**config.mk**
```make
export PLATFORM = asap7
export DESIGN_NAME = controle_turno_flat
export DESIGN_NICKNAME = d
export VERILOG_FILES = /design/src/rtl/controle_turno_if.sv /design/src/rtl/controle_turno.sv /design/src/flat_wrapper.sv
export SDC_FILE = /design/constraint.sdc
export NUM_CORES = 1
export LEC_CHECK = 0
export ABC_AREA = 1
export BUFFER_PORTS_ARGS = -buffer_cell BUFx4_ASAP7_75t_R
export CAP_MARGIN = 40
export CORE_ASPECT_RATIO = 1.2
export CORE_UTILIZATION = 50
export CORNER = BC
export CTS_CLUSTER_DIAMETER = 8
export DETAILED_ROUTE_END_ITERATION = 8
export PLACE_DENSITY = 0.85
export SKIP_CTS_REPAIR_TIMING = 1
export SYNTH_ARGS = -nofsm -noshare
export SYNTH_HDL_FRONTEND = slang
export SYNTH_SLANG_ARGS = --single-unit
```
**constraint.sdc**
```tcl
# times in ps, capacitances in fF
create_clock -name clk -period 250 [get_ports clk]
set_input_delay 0 -clock clk [delete_from_list [all_inputs] [get_ports clk]]
set_output_delay 0 -clock clk [all_outputs]
set_load 2 [all_outputs]
```
**src/rtl/controle_turno_if.sv**
```systemverilog
// Shot/checker/status bundle of the battleship turn controller.
//   master : UI + collision-checker side (drives shot request, col_ready/col_hit)
//   slave  : controle_turno (drives handshake, checker request and game status)
interface controle_turno_if;
  localparam int unsigned COORD_W = 4;
  localparam int unsigned HITS_W  = 5;

  logic               shot_valid;
  logic [COORD_W-1:0] shot_x;
  logic [COORD_W-1:0] shot_y;
  logic               shot_ready;
  logic               col_enable;
  logic [COORD_W-1:0] col_x;
  logic [COORD_W-1:0] col_y;
  logic               col_jogador;
  logic               col_ready;
  logic               col_hit;
  logic               turno;
  logic [HITS_W-1:0]  hits_p1;
  logic [HITS_W-1:0]  hits_p2;
  logic               result_valid;
  logic               result_hit;
  logic               erro;
  logic               fim_jogo;
  logic               vencedor;

  modport master (
    output shot_valid, shot_x, shot_y, col_ready, col_hit,
    input  shot_ready, col_enable, col_x, col_y, col_jogador, turno,
           hits_p1, hits_p2, result_valid, result_hit, erro, fim_jogo, vencedor
  );

  modport slave (
    input  shot_valid, shot_x, shot_y, col_ready, col_hit,
    output shot_ready, col_enable, col_x, col_y, col_jogador, turno,
           hits_p1, hits_p2, result_valid, result_hit, erro, fim_jogo, vencedor
  );
endinterface

```
**src/rtl/controle_turno.sv**
```systemverilog
// Turn controller for a two-player battleship game: accepts one shot per turn,
// runs the external collision check, scores hits, switches turns and detects
// the end of the game.
//   clk, rst : system clock, synchronous active-high reset
//   bus      : controle_turno_if.slave (shot handshake, checker request/response,
//              turn, score counters, result pulse, timeout flag, game-over status)
// All outputs are registered; output flops are loaded from the next state.
module controle_turno #(
  parameter int unsigned TOTAL_PECAS = 17,
  parameter int unsigned TIMEOUT     = 31
) (
  input  logic           clk,
  input  logic           rst,
  controle_turno_if.slave bus
);

  localparam int unsigned COORD_W = 4;
  localparam int unsigned HITS_W  = 5;
  localparam int unsigned CNT_W   = 6;

  typedef enum logic [1:0] {IDLE, CHECK, RESOLVE, GAME_OVER} state_e;

  state_e             state_q, state_d;
  logic [COORD_W-1:0] col_x_q, col_x_d, col_y_q, col_y_d;
  logic [CNT_W-1:0]   cnt_q, cnt_d;
  logic [HITS_W-1:0]  hits_p1_q, hits_p1_d, hits_p2_q, hits_p2_d;
  logic               hit_seen_q, hit_seen_d;
  logic               turno_q, turno_d;
  logic               erro_q, erro_d;
  logic               vencedor_q, vencedor_d;
  logic               shot_ready_q, shot_ready_d;
  logic               col_enable_q, col_enable_d;
  logic               col_jogador_q, col_jogador_d;
  logic               result_valid_q, result_valid_d;
  logic               result_hit_q, result_hit_d;
  logic               fim_jogo_q, fim_jogo_d;

  // State and datapath registers
  always_ff @(posedge clk) begin
    if (rst) begin
      state_q        <= IDLE;
      col_x_q        <= '0;
      col_y_q        <= '0;
      cnt_q          <= '0;
      hits_p1_q      <= '0;
      hits_p2_q      <= '0;
      hit_seen_q     <= 1'b0;
      turno_q        <= 1'b0;
      erro_q         <= 1'b0;
      vencedor_q     <= 1'b0;
      shot_ready_q   <= 1'b1;
      col_enable_q   <= 1'b0;
      col_jogador_q  <= 1'b0;
      result_valid_q <= 1'b0;
      result_hit_q   <= 1'b0;
      fim_jogo_q     <= 1'b0;
    end else begin
      state_q        <= state_d;
      col_x_q        <= col_x_d;
      col_y_q        <= col_y_d;
      cnt_q          <= cnt_d;
      hits_p1_q      <= hits_p1_d;
      hits_p2_q      <= hits_p2_d;
      hit_seen_q     <= hit_seen_d;
      turno_q        <= turno_d;
      erro_q         <= erro_d;
      vencedor_q     <= vencedor_d;
      shot_ready_q   <= shot_ready_d;
      col_enable_q   <= col_enable_d;
      col_jogador_q  <= col_jogador_d;
      result_valid_q <= result_valid_d;
      result_hit_q   <= result_hit_d;
      fim_jogo_q     <= fim_jogo_d;
    end
  end

  // Next state and datapath updates
  always_comb begin
    state_d    = state_q;
    col_x_d    = col_x_q;
    col_y_d    = col_y_q;
    cnt_d      = cnt_q;
    hits_p1_d  = hits_p1_q;
    hits_p2_d  = hits_p2_q;
    hit_seen_d = hit_seen_q;
    turno_d    = turno_q;
    erro_d     = erro_q;
    vencedor_d = vencedor_q;
    unique case (state_q)
      IDLE: begin
        if (bus.shot_valid) begin
          col_x_d    = bus.shot_x;
          col_y_d    = bus.shot_y;
          hit_seen_d = 1'b0;
          cnt_d      = '0;
          state_d    = CHECK;
        end
      end
      CHECK: begin
        cnt_d = cnt_q + CNT_W'(1);
        if (bus.col_hit) hit_seen_d = 1'b1;
        if (bus.col_ready) begin
          state_d = RESOLVE;
        end else if (cnt_d == CNT_W'(TIMEOUT)) begin
          // Aborted check always scores as a miss, even if col_hit was seen
          erro_d     = 1'b1;
          hit_seen_d = 1'b0;
          state_d    = RESOLVE;
        end
      end
      RESOLVE: begin
        state_d = IDLE;
        if (hit_seen_q) begin
          // Shooter keeps the turn after a hit; saturate at TOTAL_PECAS
          if (!turno_q) begin
            if (hits_p1_q < HITS_W'(TOTAL_PECAS)) hits_p1_d = hits_p1_q + HITS_W'(1);
            if (hits_p1_d == HITS_W'(TOTAL_PECAS)) state_d = GAME_OVER;
          end else begin
            if (hits_p2_q < HITS_W'(TOTAL_PECAS)) hits_p2_d = hits_p2_q + HITS_W'(1);
            if (hits_p2_d == HITS_W'(TOTAL_PECAS)) state_d = GAME_OVER;
          end
          if (state_d == GAME_OVER) vencedor_d = turno_q;
        end else begin
          turno_d = ~turno_q;
        end
      end
      GAME_OVER: state_d = GAME_OVER;
      default:   state_d = IDLE;
    endcase
  end

  // Output flop inputs decoded from the next state
  always_comb begin
    shot_ready_d   = (state_d == IDLE);
    col_enable_d   = (state_d == CHECK);
    col_jogador_d  = turno_d;
    result_valid_d = (state_d == RESOLVE);
    result_hit_d   = (state_d == RESOLVE) && hit_seen_d;
    fim_jogo_d     = (state_d == GAME_OVER);
  end

  assign bus.shot_ready   = shot_ready_q;
  assign bus.col_enable   = col_enable_q;
  assign bus.col_x        = col_x_q;
  assign bus.col_y        = col_y_q;
  assign bus.col_jogador  = col_jogador_q;
  assign bus.turno        = turno_q;
  assign bus.hits_p1      = hits_p1_q;
  assign bus.hits_p2      = hits_p2_q;
  assign bus.result_valid = result_valid_q;
  assign bus.result_hit   = result_hit_q;
  assign bus.erro         = erro_q;
  assign bus.fim_jogo     = fim_jogo_q;
  assign bus.vencedor     = vencedor_q;

endmodule

```
**src/flat_wrapper.sv**
```systemverilog
// flat-port wrapper written by rule: the top's interface ports become plain ports
module controle_turno_flat 
#(
  parameter int unsigned TOTAL_PECAS = 17,
  parameter int unsigned TIMEOUT     = 31
)
  (clk, rst, bus_shot_valid, bus_shot_x, bus_shot_y, bus_col_ready, bus_col_hit, bus_shot_ready, bus_col_enable, bus_col_x, bus_col_y, bus_col_jogador, bus_turno, bus_hits_p1, bus_hits_p2, bus_result_valid, bus_result_hit, bus_erro, bus_fim_jogo, bus_vencedor);
  controle_turno_if bus_i ();
  input  logic clk;
  input  logic rst;
  input wire logic [$bits(bus_i.shot_valid)-1:0] bus_shot_valid;
  input wire logic [$bits(bus_i.shot_x)-1:0] bus_shot_x;
  input wire logic [$bits(bus_i.shot_y)-1:0] bus_shot_y;
  input wire logic [$bits(bus_i.col_ready)-1:0] bus_col_ready;
  input wire logic [$bits(bus_i.col_hit)-1:0] bus_col_hit;
  output wire logic [$bits(bus_i.shot_ready)-1:0] bus_shot_ready;
  output wire logic [$bits(bus_i.col_enable)-1:0] bus_col_enable;
  output wire logic [$bits(bus_i.col_x)-1:0] bus_col_x;
  output wire logic [$bits(bus_i.col_y)-1:0] bus_col_y;
  output wire logic [$bits(bus_i.col_jogador)-1:0] bus_col_jogador;
  output wire logic [$bits(bus_i.turno)-1:0] bus_turno;
  output wire logic [$bits(bus_i.hits_p1)-1:0] bus_hits_p1;
  output wire logic [$bits(bus_i.hits_p2)-1:0] bus_hits_p2;
  output wire logic [$bits(bus_i.result_valid)-1:0] bus_result_valid;
  output wire logic [$bits(bus_i.result_hit)-1:0] bus_result_hit;
  output wire logic [$bits(bus_i.erro)-1:0] bus_erro;
  output wire logic [$bits(bus_i.fim_jogo)-1:0] bus_fim_jogo;
  output wire logic [$bits(bus_i.vencedor)-1:0] bus_vencedor;
  assign bus_i.shot_valid = bus_shot_valid;
  assign bus_i.shot_x = bus_shot_x;
  assign bus_i.shot_y = bus_shot_y;
  assign bus_i.col_ready = bus_col_ready;
  assign bus_i.col_hit = bus_col_hit;
  assign bus_shot_ready = bus_i.shot_ready;
  assign bus_col_enable = bus_i.col_enable;
  assign bus_col_x = bus_i.col_x;
  assign bus_col_y = bus_i.col_y;
  assign bus_col_jogador = bus_i.col_jogador;
  assign bus_turno = bus_i.turno;
  assign bus_hits_p1 = bus_i.hits_p1;
  assign bus_hits_p2 = bus_i.hits_p2;
  assign bus_result_valid = bus_i.result_valid;
  assign bus_result_hit = bus_i.result_hit;
  assign bus_erro = bus_i.erro;
  assign bus_fim_jogo = bus_i.fim_jogo;
  assign bus_vencedor = bus_i.vencedor;
  controle_turno #(.TOTAL_PECAS(TOTAL_PECAS), .TIMEOUT(TIMEOUT)) u_core (.clk(clk), .rst(rst), .bus(bus_i));
endmodule
```
; After elaboration in Yosys (flattened, before gate mapping)
; Cells that the tools add are included.
[word_totals]
ff_bits = 35
mem_count = 0
ramBits = 0
input_bits = 13
latchBits = 0
mem_bits_ro = 0
wordCells = 70
[op_classes]
bitwise_logic = 3
add_sub_neg = 3
n_lt_le_gt_ge = 2
eq_ne = 11
muxes = 25
n_mul = 0
n_reduce_logical = 11
shift = 0
div = 0
[op_table]
columns = cell, n
row1 = two-way mux 5 bit, 8
row2 = two-way mux 2 bit, 9
row3 = case mux 6 bit (2 select lines), 1
row4 = AND reduction 3 bit, 4
row5 = adder 5 x 1 -> 5 bit (second input constant), 2
row6 = == test 2 bit (second input constant), 5
row7 = == test 5 bit (second input constant), 2
row8 = < comparator 5 bit (second input constant), 2
row9 = case mux 2 bit (4 select lines), 1
row10 = adder 6 x 1 -> 6 bit (second input constant), 1
row11 = == test 6 x 5 -> 1 bit (second input constant), 1
row12 = two-way mux 6 bit, 1
row13 = AND reduction 2 bit, 3
row14 = == test 2 x 1 -> 1 bit (second input constant), 2
row15 = zero test 2 bit, 2
row16 = two-way mux 1 bit, 4
row17 = NOT 1 bit, 3
row18 = inequality test 2 bit (second input constant), 1
row19 = case mux 1 bit (2 select lines), 1
row20 = nonzero test 2 bit, 1
row21 = logical AND 1 bit, 1

; Logic depth before layout (Yosys ltp)
; Gate-level depths: netlist (run 1).
[depth]
ltp_word = 14
mapped_depth = 10

; Least setup slack after synthesis (run 1)
; No wires, ideal clock.
[synth_timing]
path_type = flip-flop to flip-flop
from = reg u_core.hits_p2_q[0], in the netlist u_core.bus.hits_p2[0]
to = reg u_core.state_q[1]
t_arrival_ps = 180.5
t_required_ps = 235.0
setup_time_ps = 15.0
setup_slack_ps = 54.4
synth_period_minus_slack_ps = 195.6
stages_incl_launch_ff = 10
cell_sequence = DFFHQNx1 NOR2x2 NAND2x1 INVx1 AOI21x1 OAI21x1 NOR2x1 OAI21x1 NAND3x1 AND2x2
[synth_via]
elab_chain_len = 12
elab_cells_between_ends = 13
classes_between = 1 x add/sub / 1 x order compare / 1 x eq/ne / 10 x mux
[synth_lines]
columns = item, line
row1 = "start, declared", controle_turno.sv:26  ; logic [HITS_W-1:0] hits_p1_q, hits_p1_d, hits_p2_q, hits_p2_d;
row2 = "start signal, assigned", controle_turno.sv:63  ; hits_p2_q <= hits_p2_d;
row3 = adder 5 x 1 -> 5 bit or < comparator 5 bit (tied branches), controle_turno.sv:119  ; if (hits_p2_q < HITS_W'(TOTAL_PECAS)) hits_p2_d = hits_p2_q + HITS_W'(1);
row4 = two-way mux 5 bit *, controle_turno.sv:119
row5 = two-way mux 5 bit *, controle_turno.sv:115  ; if (!turno_q) begin
row6 = two-way mux 5 bit *, controle_turno.sv:113  ; if (hit_seen_q) begin
row7 = two-way mux 5 bit *, controle_turno.sv:89  ; unique case (state_q)
row8 = == test 5 bit *, controle_turno.sv:120  ; if (hits_p2_d == HITS_W'(TOTAL_PECAS)) state_d = GAME_OVER;
row9 = two-way mux 2 bit *, controle_turno.sv:120
row10 = two-way mux 2 bit *, controle_turno.sv:115
row11 = two-way mux 2 bit *, controle_turno.sv:113
row12 = two-way mux 2 bit *, controle_turno.sv:89
row13 = two-way mux 2 bit *, controle_turno.sv:113
row14 = case mux 2 bit (4 select lines) *, controle_turno.sv:89
row15 = "end signal, assigned", controle_turno.sv:58  ; state_q <= state_d;
row16 = "end, declared", controle_turno.sv:23  ; state_e state_q, state_d;
; Every way passes the cells marked *; elsewhere a longest branch is shown, timed or not. The select of a mux whose other input is x is not followed.
; A chain may end at the register's enable or synchronous reset.

; Final worst setup path (run 1)
[layout_timing]
from = reg u_core.hits_p2_q[4], in the netlist u_core.bus.hits_p2[4]
to = reg u_core.shot_ready_q, in the netlist u_core.bus.shot_ready
[layout_via]
elab_chain_len = 13
elab_cells_between_ends = 14
classes_between = 1 x add/sub / 1 x order compare / 1 x eq/ne / 10 x mux / 1 x reduce/logical
[layout_lines]
columns = item, line
row1 = adder 5 x 1 -> 5 bit or < comparator 5 bit (tied branches), controle_turno.sv:119
row2 = two-way mux 5 bit *, controle_turno.sv:119
row3 = two-way mux 5 bit *, controle_turno.sv:115
row4 = two-way mux 5 bit *, controle_turno.sv:113
row5 = two-way mux 5 bit *, controle_turno.sv:89
row6 = == test 5 bit *, controle_turno.sv:120
row7 = two-way mux 2 bit *, controle_turno.sv:120
row8 = two-way mux 2 bit *, controle_turno.sv:115
row9 = two-way mux 2 bit *, controle_turno.sv:113
row10 = two-way mux 2 bit *, controle_turno.sv:89
row11 = two-way mux 2 bit *, controle_turno.sv:113
row12 = case mux 2 bit (4 select lines) *, controle_turno.sv:89
row13 = zero test 2 bit *, controle_turno.sv:134  ; shot_ready_d = (state_d == IDLE);
row14 = "end signal, assigned", controle_turno.sv:68  ; shot_ready_q <= shot_ready_d;
row15 = "end, declared", controle_turno.sv:31  ; logic shot_ready_q, shot_ready_d;
; Marked as above.

==> summary.txt, run 1 <==
H-tree Lvls: 2
Static Leak: 0.0208 uW
Tmin final: 209 ps
Area growth syn-to-layout: 21.0%
Synth Net Count: 232
Initial Util: 51.9%
most common cell in the netlist: INVx1
CTS root buf: BUFx2
Final ANT Viol Nets: 0
worst rel slew slack: 58.7%
FF+latch count, synth: 35
Post-DP HPWL: 360 um
Post-Syn Area per Cell: 0.123 sq um
placed cell areas: 31.6 sq um
critical path class: reg2reg
total track usage: 6.77%
CP arrival: 233 ps
Rows: 29
CP Max Fanout: 5
# diodes: 0
setup_tns: 0 ps
Final #Nets: 274
Die Wd: 8.71 um
WP data required: 275 ps
clock slew at reported path FFs: 25 ps
IO Port Bufs: 39
vias: 1942
Mapped Cells: 219
Initial DRT Pass Iterations: 3
Core ar.: 52.0 sq um
biggest area consumer among synthesized cells: DFFHQNx1
total congestion overflow: 0
Final setup viols: 0
CTS tree: done
status: finished, violations left
final hold violations: 1
Critical Path Source Type: register
Slew @ Worst Pin: 132 ps
post-synth cell types: 28
DRC: 0
top cells by count, synth: INVx1 (42), DFFHQNx1 (35), OA211x2 (16)
cts bufs inserted: 5
Max Freq: 4.79 GHz
Clock Sinks: 35
Wirelength per Cell: 1.46 um
RSZ-0062 raised after global routing: false
pre-CTS WS: 44.7 ps
Initial DRC Count: 34
GPL Wtd Cong: 0.520
area fraction of the dominant cell type after synthesis: 37.8%
hold crit path type: in2reg
total power: 426 uW
Finished Cell Area: 32.6 sq um
insertion delay to the later sink of the worst-skew pair: 38 ps
Final Max Tran Viols: 0
Final Skew: 3.78 ps
Primary FF master, synth: DFFHQNx1
sequential element share of the synthesized area: 37.8%
Max Root-Sink Buffers: 2
largest net degree at the start of global routing: 29
failing checks: negative hold slack
yosys warns: 1
power per cell area: 13000 mW/mm^2
I/O pins: 40
MaxCap Viol Count: 0
VDD IR max: 0.00308 V
final period utilization: 83.4%
number of global-route vias before repair: 1839
Total Die Area: 87.5 sq um
Final Routed Wirelength: 466 um
final worst-path setup slack: 41.4 ps
Vias per Instance: 6.07
endpoint class of the critical path: register
Async S/R FF share, synth: 0%
share of layout cells above drive strength 1: 36.6%
first-pass GRT wire length: 779 um
Hold WS: -0.0474 ps
synth top area cells: DFFHQNx1 (38%), OA211x2 (6.9%), INVx1 (6.8%)
Post-Syn Area: 27.0 sq um
height of the die: 10.0 um
-- final timing paths --
path | startpoint | endpoint | slack [ps] | depth (start not counted)
worst max-delay path | u_core.bus.hits_p2[4]$_SDFFE_PP0P_ | u_core.bus.shot_ready$_SDFF_PP1_ | 41 | 7
worst min-delay path | rst | u_core.state_q[0]$_SDFF_PP0_ | -0.05 | 5
worst max register to register | u_core.bus.hits_p2[4]$_SDFFE_PP0P_ | u_core.bus.shot_ready$_SDFF_PP1_ | 41 | 7
worst min register to register | u_core.bus.vencedor$_SDFFE_PP0P_ | u_core.bus.vencedor$_SDFFE_PP0P_ | 39 | 1
-- metal layers --
layer  share of wire, %  wire length [um]  global-route usage, %
M2                   36               168                   13.4
M3                   50               234                   14.1
M4                   11                49                   3.23
M5                  2.8                13                   2.14
M6                    0                 0                      0
M7                    0                 0                      0
-- registers in the layout, indices dropped and copies added, names as in the netlist, 2 cells and up --
signal and cells:
u_core.bus.col_y 4, u_core.state_q 2, u_core.bus.hits_p1 5, u_core.bus.col_x 4, u_core.bus.hits_p2 5, u_core.cnt_q 6
-- power by group --
group          switching [uW]  total [uW]  internal (uW)
logic                    37.1        76.3           39.2
clock network            69.6         121           51.2
registers                5.91         229            223
-- per-stage QoR --
| step | std cells | utilization, % |
|---|---|---|
| after floorplan | 219 | - |
| after global placement | 307 | 60.8 |
| final | 320 | 62.8 |
| after CTS | 315 | 62.1 |
| after detailed placement | 307 | 60.8 |
| after global routing | 320 | 62.8 |
-- final cells by class --
| cell class | count | area (sq um) |
|---|---|---|
| Fill cell | 272 | 19.4 |
| Inverter | 47 | 2.29 |
| Clock buffer | 8 | 0.671 |
| Tap cell | 58 | 1.69 |
| Timing Repair Buffer | 46 | 4.52 |
| Sequential cell | 35 | 10.2 |
| Multi-Input combinational cell | 126 | 13.3 |
-- layout by cell type (no fill, tap or decap), types with 6 or more instances in the layout --
cell	instances
AND3x1	11
DFFHQNx1	35
AND2x2	6
OA211x2	16
BUFx2	11
INVx1	42
AOI21x1	10
NOR2x1	13
AO21x1	12
NAND2x1	14
OA21x2	11
OR4x1	9
OAI21x1	9
BUFx4	39
-- critical path, cell delays in order (launching register included) --
cell	delay, ps
DFFHQNx1	65
NAND3x1	32
NOR2x1	17
OAI21x1	14
NOR2x1	11
OAI21x1	23
AOI21x1	18
AOI21x1	13
-- cells by family after synthesis --
logic type	share of synthesized area, %
flip-flops	37.8
AND/OR/NAND/NOR	21.0
buffers and inverters	13.0
XOR/XNOR	2.43
AO/OA/AOI/OAI	25.8
(Power assumes the default switching activity.)
==> run 2, diff against run 1 <==
PLACE_DENSITY = 0.88   (was 0.85)
clock period = 180 ps   (was 250 ps; I/O delays follow)
==> run 2 against run 1 <==
Effect of this change:
- the flow finishes with violations (negative setup slack)
- sequential cell count did not move
- first-iteration DRC count is 44% lower
- die area did not move
- total power is 46% higher
- global-route usage grew 0.73 points
- register-to-register slack got worse by 50 ps
- via count up 4.8%
- sequential power increased by 38%
- non-clock buffer count grew 25
- count of clock-buffer cells in the layout unchanged
==> summary.txt, run 2 (synthesized netlist as in run 1, its figures left out) <==
hold_sp: rst (unchanged)
IO Port Bufs: 39 (unchanged)
Initial DRT Pass Iterations: 3 (unchanged)
WP data required: 212 ps (was 275 ps)
Post-DP HPWL: 399 um (was 360 um)
hold endpoint: u_core.state_q[0]$_SDFF_PP0_ (unchanged)
largest net degree at the start of global routing: 18 (was 29)
endpoint class of the critical path: register (unchanged)
critical path class: reg2reg (unchanged)
setup_tns: -23.3 ps (was 0 ps)
CP delay by family, top: simple AND/OR/NAND/NOR gates (was compound AO/OA/AOI/OAI gates)
final period utilization: 105% (was 83.4%)
Hold WS: 0.530 ps (was -0.0474 ps)
I/O pins: 40 (unchanged)
Max Root-Sink Buffers: 2 (unchanged)
height of the die: 10.0 um (unchanged)
GPL Wtd Cong: 0.505 (was 0.520)
insertion delay to the later sink of the worst-skew pair: 38 ps (about the same)
final worst-path setup slack: -8.95 ps (was 41.4 ps)
Slew @ Worst Pin: 62.6 ps (was 132 ps)
CP Cell Sequence: NOR2x2 > NAND3x1 > NAND2x1 > NAND3x1 > NOR2x1 > OAI21x1 > BUFx3 > OAI21x1 > AOI21x1 (was NAND3x1 > NOR2x1 > OAI21x1 > NOR2x1 > OAI21x1 > AOI21x1 > AOI21x1)
# diodes: 0 (unchanged)
leading cell type in the layout, fill and taps excluded: INVx1 (unchanged)
failing checks: negative setup slack (was negative hold slack)
Total Die Area: 87.5 sq um (unchanged)
CP max-delay cell: DFFHQNx2 (was DFFHQNx1)
number of global-route vias before repair: 2122 (was 1839)
vias: 2036 (was 1942)
Worst Reg-to-Reg Cells: 9 (was 7)
CTS tree: done (unchanged)
power per cell area: 17500 mW/mm^2 (was 13000 mW/mm^2)
FF-to-FF Start: u_core.bus.hits_p2[0]$_SDFFE_PP0P_ (was u_core.bus.hits_p2[4]$_SDFFE_PP0P_)
Top reg by flops: u_core.cnt_q (unchanged)
Final Max Tran Viols: 0 (unchanged)
status: finished, violations left (unchanged)
Final setup viols: 4 (was 0)
total track usage: 7.50% (was 6.77%)
CP arrival: 221 ps (was 233 ps)
Initial Util: 51.9% (unchanged)
Final Skew: 3.96 ps (was 3.78 ps)
Final ANT Viol Nets: 0 (unchanged)
Core ar.: 52.0 sq um (unchanged)
CTS root buf: BUFx2 (unchanged)
Die Wd: 8.71 um (unchanged)
commonest non-fill, non-tap cells in the layout: INVx1 (41), BUFx4 (39), DFFHQNx1 (30) (was INVx1 (42), BUFx4 (39), DFFHQNx1 (35))
Area growth syn-to-layout: 31.4% (was 21.0%)
r2r endpoint: u_core.bus.vencedor$_SDFFE_PP0P_ (was u_core.bus.shot_ready$_SDFF_PP1_)
CP Max Fanout: 5 (unchanged)
crit path buf inv count: 1 (was 0)
CP max stage delay: 53 ps (was 65 ps)
DRC: 0 (unchanged)
MaxCap Viol Count: 0 (unchanged)
hold-critical path depth: 5 (unchanged)
Clock Sinks: 35 (unchanged)
final hold violations: 0 (was 1)
VDD IR max: 0.00398 V (was 0.00308 V)
Final Routed Wirelength: 505 um (was 466 um)
cts bufs inserted: 5 (unchanged)
pre-CTS WS: -13.0 ps (was 44.7 ps)
Initial DRC Count: 19 (was 34)
worst rel slew slack: 80.4% (was 58.7%)
H-tree Lvls: 2 (unchanged)
Max Freq: 5.29 GHz (was 4.79 GHz)
Wirelength per Cell: 1.46 um (about the same)
total congestion overflow: 0 (unchanged)
Rows: 29 (unchanged)
Tmin final: 189 ps (was 209 ps)
share of layout cells above drive strength 1: 44.9% (was 36.6%)
clock slew at reported path FFs: 26 ps (was 25 ps)
hold crit path type: in2reg (unchanged)
Critical Path Source Type: register (unchanged)
max reg flops: 6 (unchanged)
first-pass GRT wire length: 862 um (was 779 um)
Vias per Instance: 5.90 (was 6.07)
R2R Setup Slk: -9 ps (was 41 ps)
RSZ-0062 raised after global routing: true (was false)
Static Leak: 0.0254 uW (was 0.0208 uW)
Final #Nets: 299 (was 274)
-- run 2: per-stage QoR --
stage / std cells / cell area [sq um] / utilization, % / power, uW
2_1_floorplan: 219 / 27.1 / - / 399
3_3_place_gp: 332 / 34.1 / 65.5 / 435
3_5_place_dp: 332 / 34.1 / 65.5 / 437
4_1_cts: 340 / 34.9 / 67.0 / 622
5_1_grt: 345 / 35.5 / 68.2 / 638
6_report: 345 / 35.5 / 68.2 / 622
-- run 2: per-layer routing --
layer | wire length [um] | vias up | share of wire, % | GRT usage [%]
M3 | 270 | 98 | 53 | 16.5
M4 | 47 | 22 | 9.3 | 3.13
M6 | 0 | 0 | 0 | 0
M7 | 0 | - | 0 | 0
M2 | 169 | 1065 | 33 | 14.0
M5 | 19 | 0 | 3.8 | 2.73
M1 | - | 851 | - | -
-- run 2: worst max-delay path by stage --
stage                                       startpoint                               end  slack, ps  cells after the start
global route        u_core.bus.hits_p2[0]$_SDFFE_PP0P_  u_core.bus.vencedor$_SDFFE_PP0P_        -17                      9
finish              u_core.bus.hits_p2[0]$_SDFFE_PP0P_  u_core.bus.vencedor$_SDFFE_PP0P_         -9                      9
floorplan           u_core.bus.hits_p2[0]$_SDFFE_PP0P_      u_core.state_q[1]$_SDFF_PP0_         -9                      9
global placement    u_core.bus.hits_p1[0]$_SDFFE_PP0P_      u_core.state_q[1]$_SDFF_PP0_         -9                      7
detailed placement  u_core.bus.hits_p1[0]$_SDFFE_PP0P_      u_core.state_q[1]$_SDFF_PP0_        -13                      7
CTS                 u_core.bus.hits_p1[0]$_SDFFE_PP0P_      u_core.state_q[1]$_SDFF_PP0_        -10                      7
-- run 2: area by class of cell --
type	instances	area, sq um
Multi-Input combinational cell	126	13.4
Timing Repair Buffer	71	7.01
Clock buffer	8	0.787
Inverter	47	2.30
Fill cell	241	16.5
Tap cell	58	1.69
Sequential cell	35	10.3
-- run 2: report_power, final --
part           total, uW  switching (uW)  internal (uW)
sequential           317            7.58            310
clock                195            99.8           95.1
combinational        110            53.4           56.8
total                622             161            461
-- run 2: worst min-delay path: stages --
cell	delay [ps]
BUFx2	10
BUFx4	18
NOR2x1	8
INVx1	6
AOI21x1	9
==> run 3, diff against run 2 <==
ABC_AREA = 0   (was 1)
CTS_BUF_LIST = BUFx4_ASAP7_75t_R BUFx8_ASAP7_75t_R   (was unset)
PLACE_DENSITY = 0.89   (was 0.88)
==> run 3 against run 2 <==
Effect of this change:
- the flow now finishes without violations
- clock skew fell by 1.5 ps
- first-iteration DRC count rose by 150%
- combinational power fell by 8%
- sequential share of layout area rose by 3.7 points
- count of clock-buffer cells in the layout fell by 2
- wire length fell by 14%
- hold slack improved by 0.52 ps
- die area fell by 8.3%
- design area fell by 12%
- synthesized area fell by 11%
==> summary.txt, run 3 <==
Initial DRC Count: 47 (was 19)
post-synth cell types: 31 (was 28)
Final Routed Wirelength: 433 um (was 505 um)
Post-Syn Area per Cell: 0.131 sq um (was 0.123 sq um)
Post-Layout Cell Count: 300 (was 345)
total track usage: 6.72% (was 7.50%)
H-tree Lvls: 2 (unchanged)
CTS root buf: BUFx4 (was BUFx2)
Mapped Cells: 185 (was 219)
share of layout cells above drive strength 1: 43.9% (was 44.9%)
Core ar.: 45.7 sq um (was 52.0 sq um)
RSZ-0062 raised after global routing: false (was true)
Async S/R FF share, synth: 0% (unchanged)
Final ANT Viol Nets: 0 (unchanged)
insertion delay to the later sink of the worst-skew pair: 41 ps (was 38 ps)
Initial DRT Pass Iterations: 2 (was 3)
yosys warns: 1 (unchanged)
Clock Sinks: 35 (unchanged)
sequential element share of the synthesized area: 42.3% (was 37.8%)
cts bufs inserted: 5 (unchanged)
CP Cell Sequence: INVx4 > OR4x2 > OR5x1 > AOI21x1 (was NOR2x2 > NAND3x1 > NAND2x1 > NAND3x1 > NOR2x1 > OAI21x1 > BUFx3 > OAI21x1 > AOI21x1)
Max Freq: 6.11 GHz (was 5.29 GHz)
total congestion overflow: 0 (unchanged)
worst rel slew slack: 71.7% (was 80.4%)
VDD IR max: 0.00453 V (was 0.00398 V)
MaxCap Viol Count: 0 (unchanged)
cell-internal power: 456 uW (was 461 uW)
CP delay by family, top: simple AND/OR/NAND/NOR gates (unchanged)
critical path class: reg2reg (unchanged)
Placed Cells: 273 (was 332)
fill cell count: 224 (was 241)
Slew @ Worst Pin: 90.4 ps (was 62.6 ps)
Synth Net Count: 198 (was 232)
final period utilization: 91.0% (was 105%)
CP Max Fanout: 7 (was 5)
setup_tns: 0 ps (was -23.3 ps)
R2R Setup Slk: 16 ps (was -9 ps)
Final #Nets: 259 (was 299)
WP data required: 210 ps (was 212 ps)
Rows: 27 (was 29)
I/O pins: 40 (unchanged)
top cells by count, synth: DFFHQNx1 (35), INVx1 (32), OA211x2 (16) (was INVx1 (42), DFFHQNx1 (35), OA211x2 (16))
hold crit path type: in2reg (unchanged)
Final Skew: 2.47 ps (was 3.96 ps)
Final setup viols: 0 (was 4)
CP max-delay cell: DFFHQNx1 (was DFFHQNx2)
Tmin final: 164 ps (was 189 ps)
number of global-route vias before repair: 1593 (was 2122)
status: finished, final reports clean (was finished, violations left)
area fraction of the dominant cell type after synthesis: 42.3% (was 37.8%)
IO Port Bufs: 39 (unchanged)
Total Die Area: 80.2 sq um (was 87.5 sq um)
Post-DP HPWL: 305 um (was 399 um)
synth top area cells: DFFHQNx1 (42%), OA211x2 (7.7%), INVx1 (5.8%) (was DFFHQNx1 (38%), OA211x2 (6.9%), INVx1 (6.8%))
crit path buf inv count: 1 (unchanged)
Final Max Tran Viols: 0 (unchanged)
Clk network pwr share: 31.1% (was 31.3%)
Static Leak: 0.0193 uW (was 0.0254 uW)
Top reg by flops: u_core.cnt_q (unchanged)
final hold violations: 0 (unchanged)
max reg flops: 6 (unchanged)
Psw: 152 uW (was 161 uW)
CP arrival: 194 ps (was 221 ps)
Wirelength per Cell: 1.44 um (was 1.46 um)
CP max stage delay: 60 ps (was 53 ps)
height of the die: 9.61 um (was 10.0 um)
Finished Cell Area: 31.2 sq um (was 35.5 sq um)
# diodes: 0 (unchanged)
most common cell in the netlist: DFFHQNx1 (was INVx1)
leading cell type in the layout, fill and taps excluded: BUFx4 (was INVx1)
Gate power share: 16.7% (was 17.7%)
largest net degree at the start of global routing: 22 (was 18)
vias: 1785 (was 2036)
power per cell area: 19500 mW/mm^2 (was 17500 mW/mm^2)
commonest non-fill, non-tap cells in the layout: BUFx4 (44), DFFHQNx1 (35), INVx1 (32) (was INVx1 (41), BUFx4 (39), DFFHQNx1 (30))
Primary FF master, synth: DFFHQNx1 (unchanged)
GPL Wtd Cong: 0.486 (was 0.505)
DRC: 0 (unchanged)
FF+latch count, synth: 35 (unchanged)
first-pass GRT wire length: 673 um (was 862 um)
Initial Util: 52.9% (was 51.9%)
CTS tree: done (unchanged)
Net Sw Frac: 24.9% (was 25.8%)
Max Root-Sink Buffers: 2 (unchanged)
Vias per Instance: 5.95 (was 5.90)
clock slew at reported path FFs: 16 ps (was 26 ps)
endpoint class of the critical path: register (unchanged)
placed cell areas: 29.0 sq um (was 34.1 sq um)
Critical Path Source Type: register (unchanged)
Post-Syn Area: 24.1 sq um (was 27.0 sq um)
Die Wd: 8.34 um (was 8.71 um)
biggest area consumer among synthesized cells: DFFHQNx1 (unchanged)
sequential share of power: 52.3% (was 51.0%)
Area growth syn-to-layout: 29.2% (was 31.4%)
[run 3: cell families after synthesis]
family	after synthesis	synth area share [%]
flops	35	42.3
simple gates	55	21.5
xor+xnor	1	0.664
compound gates	48	23.7
buf+inv	46	11.9
[run 3: area by class of cell]
type | count | area (sq um) | area share (%)
Clock inverter | 1 | 0.0583 | 0.187
Multi-Input combinational cell | 104 | 11.1 | 35.5
Timing Repair Buffer | 65 | 5.96 | 19.1
Inverter | 35 | 1.65 | 5.28
Sequential cell | 35 | 10.2 | 32.7
Tap cell | 54 | 1.57 | 5.05
Clock buffer | 6 | 0.685 | 2.20
[run 3: worst reg2reg max path: cells and delay by family, from the launching register on]
family	cells	stage delay, ps
AND/OR/NAND/NOR	2	74
buffers and inverters	1	10
flip-flops	1	60
AO/OA/AOI/OAI	1	9
[run 3: path summary, 6_finish.rpt]
check	startpoint	end	cells past startpoint
worst max-delay path	u_core.bus.turno$_SDFFE_PP0P_	u_core.bus.hits_p1[4]$_SDFFE_PP0P_	4
worst min-delay path	bus_shot_valid	u_core.state_q[0]$_SDFF_PP0_	4
worst max register to register	u_core.bus.turno$_SDFFE_PP0P_	u_core.bus.hits_p1[4]$_SDFFE_PP0P_	4
worst min register to register	u_core.bus.hits_p1[4]$_SDFFE_PP0P_	u_core.bus.hits_p1[4]$_SDFFE_PP0P_	1
[run 3: stage by stage]
step / utilization (%) / setup slack, ps / power (uW) / hold WS, ps
4_1_cts: 65.1 / 17.5 / 599 / -20.7
3_5_place_dp: 63.5 / 17.7 / 419 / 23.9
5_1_grt: 68.3 / 12.3 / 623 / 1.87
6_report: 68.3 / 16.2 / 607 / 1.05
3_3_place_gp: 63.5 / 20.1 / 418 / 23.7
2_1_floorplan: - / 20.2 / 397 / 11.1
[run 3: per-layer routing]
layer	wire (um)	part of all wire, %	GRT usage [%]	up-vias
M6	0	0	0	0
M5	18	4.2	3.31	0
M7	0	0	0	-
M4	52	12	3.54	26
M2	151	35	13.3	910
M3	210	48	12.9	105
M1	-	-	-	744
[run 3: power groups by stage]
stage / Combinational (uW) / Clock, uW / Sequential [uW]
finish: 101 / 189 / 317
global route: 106 / 198 / 318
CTS: 91.8 / 189 / 317
detailed placement: 91.6 / 0 / 327
global placement: 90.3 / 0 / 327
floorplan: 72.3 / 0 / 325
